`src/rtl/master_bridge_fifo_rd_arbiter.sv`:
```
// Read-side scheduler for the master bridge clock-crossing FIFOs: round-robin
// between non-empty FIFOs, holding each grant until a last-flagged word pops.
module master_bridge_fifo_rd_arbiter #(
  parameter int NUM_FIFOS  = 3,
  parameter int DATA_WIDTH = 32,
  parameter int SRC_WIDTH  = 2
) (
  input  logic                                R_CLK,
  input  logic                                R_RST,
  input  logic [NUM_FIFOS-1:0]                fifo_empty,
  input  logic [NUM_FIFOS*(DATA_WIDTH+1)-1:0] fifo_rd_data,
  output logic [NUM_FIFOS-1:0]                fifo_rd_inc,
  output logic                                out_valid,
  input  logic                                out_ready,
  output logic [DATA_WIDTH-1:0]               out_data,
  output logic                                out_last,
  output logic [SRC_WIDTH-1:0]                out_src,
  output logic                                busy
);

  localparam int SLOTS  = 1 << SRC_WIDTH;
  localparam int WORD_W = DATA_WIDTH + 1;

  localparam logic [0:0] IDLE = 1'b0;
  localparam logic [0:0] XFER = 1'b1;

  logic [0:0]           state;
  logic [SRC_WIDTH-1:0] grant;
  logic [SRC_WIDTH-1:0] prio;
  logic [SRC_WIDTH-1:0] pick;
  logic                 any_ready;
  logic                 load;
  logic [WORD_W-1:0]    cur_word;

  logic                 empty_slot [SLOTS];
  logic [WORD_W-1:0]    word_slot  [SLOTS];

  function automatic logic [SRC_WIDTH-1:0] next_src(input logic [SRC_WIDTH-1:0] src);
    if (int'(src) + 1 >= NUM_FIFOS) return '0;
    return src + SRC_WIDTH'(1);
  endfunction

  // Pad the port arrays out to the full index range so grant can index them
  // directly; unused slots look permanently empty.
  for (genvar g = 0; g < SLOTS; g++) begin : g_slot
    if (g < NUM_FIFOS) begin : g_used
      assign empty_slot[g] = fifo_empty[g];
      assign word_slot[g]  = fifo_rd_data[g*WORD_W +: WORD_W];
    end else begin : g_pad
      assign empty_slot[g] = 1'b1;
      assign word_slot[g]  = '0;
    end
  end

  // Scan downward in offset so the nearest non-empty FIFO at or after prio wins.
  always_comb begin
    int                   idx;
    logic [SRC_WIDTH-1:0] sel;
    pick      = prio;
    any_ready = 1'b0;
    idx       = 0;
    sel       = '0;
    for (int k = NUM_FIFOS - 1; k >= 0; k--) begin
      idx = int'(prio) + k;
      if (idx >= NUM_FIFOS) idx = idx - NUM_FIFOS;
      sel = SRC_WIDTH'(idx);
      if (!empty_slot[sel]) begin
        pick      = sel;
        any_ready = 1'b1;
      end
    end
  end

  assign cur_word = word_slot[grant];
  assign load     = (state == XFER) && !empty_slot[grant] && (!out_valid || out_ready);
  assign busy     = (state == XFER);

  always_comb begin
    fifo_rd_inc = '0;
    for (int i = 0; i < NUM_FIFOS; i++) begin
      if (grant == SRC_WIDTH'(i)) fifo_rd_inc[i] = load;
    end
  end

  // Arbitration / grant-hold state
  always_ff @(posedge R_CLK or negedge R_RST) begin
    if (!R_RST) begin
      state <= IDLE;
      grant <= '0;
      prio  <= '0;
    end else begin
      case (state)
        IDLE: begin
          if (any_ready) begin
            grant <= pick;
            state <= XFER;
          end
        end
        XFER: begin
          if (load && cur_word[WORD_W-1]) begin
            state <= IDLE;
            prio  <= next_src(grant);
          end
        end
        default: state <= IDLE;
      endcase
    end
  end

  // Output register: fields only change on a new load, so they stay put under backpressure
  always_ff @(posedge R_CLK or negedge R_RST) begin
    if (!R_RST) begin
      out_valid <= 1'b0;
      out_data  <= '0;
      out_last  <= 1'b0;
      out_src   <= '0;
    end else if (load) begin
      out_valid <= 1'b1;
      out_data  <= cur_word[DATA_WIDTH-1:0];
      out_last  <= cur_word[WORD_W-1];
      out_src   <= grant;
    end else if (out_valid && out_ready) begin
      out_valid <= 1'b0;
    end
  end

endmodule

```
`config.mk`:
```
export PLATFORM = ihp-sg13g2
export DESIGN_NAME = master_bridge_fifo_rd_arbiter
export DESIGN_NICKNAME = d
export VERILOG_FILES = /design/src/rtl/master_bridge_fifo_rd_arbiter.sv
export SDC_FILE = /design/constraint.sdc
export NUM_CORES = 1
export LEC_CHECK = 0
export ABC_CLOCK_PERIOD_IN_PS = 3550
export CORE_UTILIZATION = 40
export DETAILED_ROUTE_END_ITERATION = 16
export DONT_BUFFER_PORTS = 1
export GPL_TIMING_DRIVEN = 0
export PLACE_DENSITY_LB_ADDON = 0.2
export SLEW_MARGIN = 40
export SYNTH_ARGS = -nofsm -noshare
export SYNTH_HDL_FRONTEND = slang
export SYNTH_SLANG_ARGS = --single-unit
```
`constraint.sdc`:
```
create_clock -name R_CLK -period 3.55 [get_ports R_CLK]
set_input_delay 1.065 -clock R_CLK [delete_from_list [all_inputs] [get_ports R_CLK]]
set_output_delay 1.065 -clock R_CLK [all_outputs]
set_load 0.05 [all_outputs]
```
; ---- Word-level counts from Yosys, hierarchy flattened
; Cells that the tools add are included.
[word_totals]
regBits = 41
in_bits = 105
wordCells = 77
[classes]
mux = 37
addsub = 7
n_bitwise = 5
n_eq_ne = 2
order_cmp = 8
n_reduce_logical = 11
[ops]
columns = operator, count
row1 = binary-select mux 33 bit (select 2 bit), 1
row2 = two-way mux 33 bit, 2
row3 = two-way mux 1 bit, 21
row4 = two-way mux 2 bit, 8
row5 = "greater-or-equal comparator 3 bit, second input constant", 4
row6 = inverter 2 -> 3 bit, 4
row7 = "greater-or-equal comparator 3 x 2 -> 1 bit, second input constant", 3
row8 = binary-select mux 1 bit (select 2 bit), 4
row9 = "adder 2 x 1 -> 3 bit, second input constant", 2
row10 = "subtractor 2 bit, second input constant", 3
row11 = logical AND 1 bit, 4
row12 = AND reduction 2 bit, 2
row13 = "adder 2 x 2 -> 3 bit, second input constant", 1
row14 = "adder 2 x 1 -> 2 bit, second input constant", 1
row15 = "equality test 2 x 1 -> 1 bit, second input constant", 1
row16 = "equality test 2 bit, second input constant", 1
row17 = "greater-or-equal comparator 2 bit, second input constant", 1
row18 = zero test 1 bit, 2
row19 = zero test 2 bit, 1
row20 = case mux 1 bit (2 select lines), 1
row21 = nonzero test 2 bit, 1
row22 = logical OR 1 bit, 1
row23 = inverter 1 bit, 1

; ---- Longest topological paths before layout
; Gate-level depths: netlist of run 1.
[logic_depth]
depth_word = 12
mapped_depth = 6
ltp_nobuf = 4

; ---- Worst setup path before layout of run 1
; No wires, ideal clock.
[synth_timing]
path_type = input to output
startpoint = input out_ready
endpoint = output fifo_rd_inc[1]
stages = 6
path_slack_ns = 0.530
n_path_buf = 2
arrival_ns = 1.955
required_ns = 2.485
path_cell_list = inv_1 a221oi_1 nand2_2 buf_8 buf_16 nor2_1
[synth_via]
elab_chain_cells = 3
[synth_rtl]
columns = element, line_no
row1 = from (decl), 14  ; input logic out_ready,
row2 = logical OR 1 bit, 75  ; assign load = (state == XFER) && !empty_slot[grant] && (!out_valid || out_ready);
row3 = logical AND 1 bit, 75
row4 = two-way mux 1 bit, 81  ; if (grant == SRC_WIDTH'(i)) fifo_rd_inc[i] = load;
row5 = to (decl), 12  ; output logic [NUM_FIFOS-1:0] fifo_rd_inc,
; No other way between the ends.

; ---- Worst setup path in the final report of run 1
; Ends and elaborated chain as after synthesis.

==> metrics.yaml, run 1 <==
rows: 27
setup.worst_path.class: "in2out"
wl_metal2_um: 5640
portBuffers: 0
finalCritPeriodShare_pct: 95.6
grt_max_degree: 42
critPathLaunchType: "input port"
dp_hpwl_um: 8850
pwr-share-seq_pct: 56.9
top_layer: "Metal4"
dieArea_sq_um: 19500
routed_wl_um: 10800
syn_inst: 261
drv_cap: 0
switchingPower_uw: 923
grt_setup_unrepaired: "no"
postCtsHoldBufs: 0
hold_viol: 0
skew_ps: 5.36
metal3_length_um: 4920
antenna_found_initial: 0
cp_max_fo: 8
period_needed_ps: 3390
drv_slew: 0
netlist.area_leader.share_pct: 45.7
routed_via_density: 6.53
ys_ff_latch: 41
core_sq_um: 10600
final_common_cell: "dfrbpq_1"
ys_seq_area_share_pct: 45.7
grt_usage_pct: 7.46
synth_fp_nets: 366
final_cell_mix: "41 x dfrbpq_1, 40 x o21ai_1, 37 x mux2_1, 34 x and2_1, 34 x a21oi_1"
power_density_nw_per_um2: 515
critPathArrivalTime_ps: 2330
drc: 0
metal4_length_um: 204
hold_class: "reg2reg"
grt-ovfl-total: 0
combPwrFrac_pct: 34.4
first_pass_iters: 4
wire_per_inst_um: 36.5
cp-end-kind: "output port"
cts_buffer_depth: 2
p_total_mw: 2.42
cts_buffers: 9
nWellTaps: 0
drt-initial-drc-count: 110
drive_gt1_share_pct: 7.46
syn_avg_cell_area_sq_um: 16.8
io_pins: 145
clk_pin_slew_ps: 50
r2r_setup_slack_ps: 1840
slew_headroom_pct: 87.1
nNetsFinal: 395
syn_to_final_growth_pct: 6.94
netSwitchingFraction_pct: 38.2
worstMarginPinSlew_ps: 324
run_status: "finished, final reports clean"
synth_warnings: 1
clk_latency_ps: 230
synth_area_sq_um: 4390
p_int_mw: 1.49
p_clk_share_pct: 8.8
whs_ps: 332
drv_fanout: 0
grt_pass1_vias: 2052
h-tree-depth: 3
synth.area.top_cells: "dfrbpq_1 46%, mux2_1 15%, o21ai_1 8.3%, a21oi_1 7.0%, and2_1 7.0%"
start_util_pct: 41.3
die-height_um: 140
yosysTopAreaCell: "dfrbpq_1"
postRouteAntennaNets: 0
ctsRootBufferMaster: "buf_4"
cts_tree: "built"
routabilityCongestion: 0.564
fmax_mhz: 295
max-vdd-ir-drop_mv: 3.40
cts.sink_count: 41
postCtsSetupBuffers: 0
vias: 1925
setup_viol: 0
die_w_um: 140
grt_pass1_wl_um: 15600
n_antenna_cell: 0
worstPathRequired_ps: 2480
ys_types: 22
p_leak_nw: 391
cells by family after synthesis:
family | after synthesis | synth area share (%)
buf+inv | 24 | 6.90
mux | 37 | 15.3
flops | 41 | 45.7
simple gates | 79 | 15.1
compound gates | 80 | 17.0
cells in the mapped netlist (all sizes together):
master  number
and3         2
a21oi       34
a22oi        1
nor2b        2
a21o         4
nand2b       1
and2        34
inv          6
o21ai       40
nand3        1
mux2        37
buf         18
a221oi       1
dfrbpq      41
nor2         5
or2          1
nand2       33
cell type report:
class,count,area [sq um]
Timing Repair Buffer,18,132
Inverter,6,32.7
Sequential cell,41,2010
Multi-Input combinational cell,196,2080
Clock buffer,9,131
Buffer,18,270
Fill cell,661,5930
Clock inverter,7,38.1
stage by stage:
stage                     instances  utilization, %  setup TNS [ps]  instance area (sq um)  setup slack [ps]
after global placement          261            41.3               0                   4390               382
after floorplan                 261               -               0                   4390               530
after global routing            295            44.2               0                   4700              22.0
after CTS                       295            44.2               0                   4700               125
final                           295            44.2               0                   4700               157
after detailed placement        279            42.5            -165                   4520              -165
flip-flops by register name, summed over array words and instances, names as in the netlist:
name and count:
out_valid 1, out_src 2, out_last 1, grant 2, busy 1, out_data 32, prio 2
power by group through the flow:
stage | clock network (mW) | registers, mW | logic (mW)
floorplan | 0 | 1.34 | 0.668
global placement | 0 | 1.39 | 0.783
detailed placement | 0 | 1.39 | 0.848
CTS | 0.220 | 1.39 | 0.844
global route | 0.240 | 1.40 | 0.924
finish | 0.212 | 1.38 | 0.831
what timing repair did:
| item | in CTS | in global routing |
|---|---|---|
| gates resized for setup | 2 | 0 |
| endpoints found under the hold margin | 0 | 0 |
| setup endpoints to repair | 1 | 0 |
metal layers:
| layer | vias up | GRT usage (%) |
|---|---|---|
| Metal1 | 995 | - |
| Metal2 | 891 | 18.9 |
| Metal3 | 39 | 11.8 |
| Metal4 | 0 | 0 |
| Metal5 | - | 0 |
critical path: stages:
cell	delay, ps
inv_1	20
a221oi_1	290
nand2_2	110
buf_8	100
buf_2	180
buf_16	120
buf_1	180
nor2_2	250
path summary, 6_finish.rpt:
check / startpoint / end / cells after the start
max: out_ready / fifo_rd_inc[1] / 8
min: prio[0]$_DFFE_PN0P_ / prio[0]$_DFFE_PN0P_ / 2
max reg2reg: grant[0]$_DFFE_PN0P_ / out_data[9]$_DFFE_PN0P_ / 9
min reg2reg: prio[0]$_DFFE_PN0P_ / prio[0]$_DFFE_PN0P_ / 2
max in group asynchronous: R_RST / out_data[11]$_DFFE_PN0P_ / 0
min in group asynchronous: R_RST / grant[0]$_DFFE_PN0P_ / 0
(Power assumes the default switching activity.)
==> inputs of run 2 (changes only) <==
--- a/config.mk
+++ b/config.mk
@@ -8,2 +8,3 @@
 export ABC_CLOCK_PERIOD_IN_PS = 3550
+export CORE_MARGIN = 22
 export CORE_UTILIZATION = 40
--- a/constraint.sdc
+++ b/constraint.sdc
@@ -3,2 +3,2 @@
 set_output_delay 1.065 -clock R_CLK [all_outputs]
-set_load 0.05 [all_outputs]
+set_load 0.005 [all_outputs]
==> run 2 against run 1 <==
Final cell count is the same. Routed wire length grew 3.9%. Via count shrank 3.7%. Clock-buffer cell count is the same. First-iteration DRC count shrank 35%. Utilization shrank 0.25 points. Maximum frequency shrank 1.1%. Setup slack lost 37 ps. Flip-flop and latch count is the same. Global-route usage shrank 0.52 points. Non-clock buffer count is the same.
==> metrics.yaml, run 2 (synthesis gave the netlist of run 1 again) <==
die-height_um: 149  # was 140 um
start_util_pct: 41.1  # was 41.3%
nNetsFinal: 395  # unchanged
fmax_mhz: 292  # was 295 MHz
postCtsSetupBuffers: 0  # unchanged
whs_ps: 325  # was 332 ps
pwr-share-seq_pct: 50.9  # was 56.9%
period_needed_ps: 3430  # was 3390 ps
vias: 1853  # was 1925
seqCellArea_sq_um: 2010  # unchanged
finalCritPeriodShare_pct: 96.6  # was 95.6%
stdcell_count: 295  # unchanged
largest_reg_flops: 32  # unchanged
hold_viol: 0  # unchanged
fin_ws_ps: 121  # was 157 ps
r2r_setup_slack_ps: 1690  # was 1840 ps
worstPathRequired_ps: 2480  # about the same
cp-endpoint: "fifo_rd_inc[1]"  # unchanged
placedCellCount: 279  # unchanged
grt_usage_pct: 6.94  # was 7.46%
cts_buffers: 9  # unchanged
p_int_mw: 1.50  # was 1.49 mW
netSwitchingFraction_pct: 28.1  # was 38.2%
slew_headroom_pct: 84.4  # was 87.1%
power_density_nw_per_um2: 444  # was 515 nW/um^2
portBuffers: 0  # unchanged
worstMarginPinSlew_ps: 392  # was 324 ps
final_common_cell: "dfrbpq_1"  # unchanged
dieArea_sq_um: 22100  # was 19500 sq um
drv_slew: 0  # unchanged
routabilityCongestion: 0.580  # was 0.564
io_pins: 145  # unchanged
r2r-end: "out_data[20]$_DFFE_PN0P_"  # was out_data[9]$_DFFE_PN0P_
grt_pass1_wl_um: 16000  # was 15600 um
antenna_found_initial: 0  # unchanged
grt_max_degree: 42  # unchanged
drc: 0  # unchanged
combPwrFrac_pct: 39.0  # was 34.4%
drv_cap: 0  # unchanged
cp-startpoint: "out_ready"  # unchanged
final_cell_mix: "41 x dfrbpq_1, 40 x o21ai_1, 37 x mux2_1, 34 x and2_1, 34 x a21oi_1"  # unchanged
top_register: "out_data"  # unchanged
routed_via_density: 6.28  # was 6.53
die_w_um: 149  # was 140 um
cts_buffer_depth: 2  # unchanged
drv_fanout: 0  # unchanged
switchingPower_uw: 586  # was 923 uW
metal3_length_um: 5550  # was 4920 um
wire_per_inst_um: 37.9  # was 36.5 um
clk_pin_slew_ps: 40  # was 50 ps
grt_setup_unrepaired: "no"  # unchanged
n_antenna_cell: 0  # unchanged
run_status: "finished, final reports clean"  # unchanged
syn_to_final_growth_pct: 6.82  # was 6.94%
metal4_length_um: 100  # was 204 um
grt_pass1_vias: 2035  # was 2052
clk_latency_ps: 240  # was 230 ps
fillers: 653  # was 661
rows: 27  # unchanged
skew_ps: 7.62  # was 5.36 ps
cp-end-kind: "output port"  # unchanged
max-vdd-ir-drop_mv: 3.48  # was 3.40 mV
ff2ff_path_depth: 9  # unchanged
postCtsHoldBufs: 0  # unchanged
drive_gt1_share_pct: 6.78  # was 7.46%
p_leak_nw: 398  # was 391 nW
critPathLaunchType: "input port"  # unchanged
setup_tns_ps: 0  # unchanged
multiInputGateArea_sq_um: 2080  # about the same
postCtsResizedCells: 0  # was 2
routed_wl_um: 11200  # was 10800 um
drt-initial-drc-count: 71  # was 110
ctsRootBufferMaster: "buf_4"  # unchanged
setup.worst_path.class: "in2out"  # unchanged
postRouteAntennaNets: 0  # unchanged
first_pass_iters: 4  # unchanged
setup_viol: 0  # unchanged
timing.rr.start: "grant[0]$_DFFE_PN0P_"  # unchanged
hold_class: "reg2reg"  # unchanged
cts_tree: "built"  # unchanged
core_sq_um: 10700  # was 10600 sq um
wl_metal2_um: 5530  # was 5640 um
critPathArrivalTime_ps: 2360  # was 2330 ps
nWellTaps: 0  # unchanged
cp_max_fo: 8  # unchanged
dp_slack_ps: 124  # was -165 ps
cts.sink_count: 41  # unchanged
dp_hpwl_um: 9390  # was 8850 um
grt-ovfl-total: 0  # unchanged
h-tree-depth: 3  # unchanged
p_clk_share_pct: 10.2  # was 8.8%
-- run 2: cell types whose count changed in the layout (fill, tap and decap cells not counted) --
| cell | before | now |
|---|---|---|
| nor2_1 | 3 | 4 |
| nor2_2 | 2 | 1 |
| buf_1 | 26 | 27 |
| buf_2 | 6 | 5 |
-- run 2: critical path, cell delays in order --
cell	delay, ps
inv_1	20
a221oi_1	330
nand2_2	120
buf_8	100
buf_1	270
buf_16	150
buf_1	180
nor2_1	130
-- run 2: layout make-up --
| cell class | count | area share [%] |
|---|---|---|
| buffer | 18 | 5.76 |
| clock buffer | 9 | 2.78 |
| clock inverter | 7 | 0.812 |
| inverter | 6 | 0.696 |
| multi-input combinational | 196 | 44.4 |
| sequential | 41 | 42.8 |
| timing repair buffer | 18 | 2.78 |
-- run 2: metal layers --
metal / up-vias / GRT usage, % / part of all wire, %
Metal5: - / 0 / 0
Metal4: 0 / 0 / 0.89
Metal3: 20 / 12.2 / 50
Metal2: 845 / 16.0 / 49
Metal1: 988 / - / -
-- run 2: stage by stage --
stage | cell area, sq um | util [%] | total power [mW]
6_report | 4690 | 43.9 | 2.08
3_5_place_dp | 4520 | 42.4 | 1.90
3_3_place_gp | 4390 | 41.1 | 1.84
2_1_floorplan | 4390 | - | 1.67
4_1_cts | 4690 | 43.9 | 2.11
5_1_grt | 4690 | 43.9 | 2.22
-- run 2: worst min-delay path by stage --
stage / start / to / slack, ps / cells after the start
2_1_floorplan: out_valid$_DFFE_PN0P_ / out_valid$_DFFE_PN0P_ / 290 / 2
3_3_place_gp: out_valid$_DFFE_PN0P_ / out_valid$_DFFE_PN0P_ / 320 / 2
3_5_place_dp: out_valid$_DFFE_PN0P_ / out_valid$_DFFE_PN0P_ / 320 / 2
4_1_cts: out_valid$_DFFE_PN0P_ / out_valid$_DFFE_PN0P_ / 330 / 2
5_1_grt: out_src[0]$_DFFE_PN0P_ / out_src[0]$_DFFE_PN0P_ / 360 / 1
6_report: out_valid$_DFFE_PN0P_ / out_valid$_DFFE_PN0P_ / 330 / 2
-- run 2: power groups by stage --
stage	clock, mW	sequential [mW]	combinational (mW)
floorplan	0	1.02	0.648
global placement	0	1.08	0.760
detailed placement	0	1.08	0.823
CTS	0.217	1.07	0.823
global route	0.236	1.09	0.897
finish	0.211	1.06	0.811
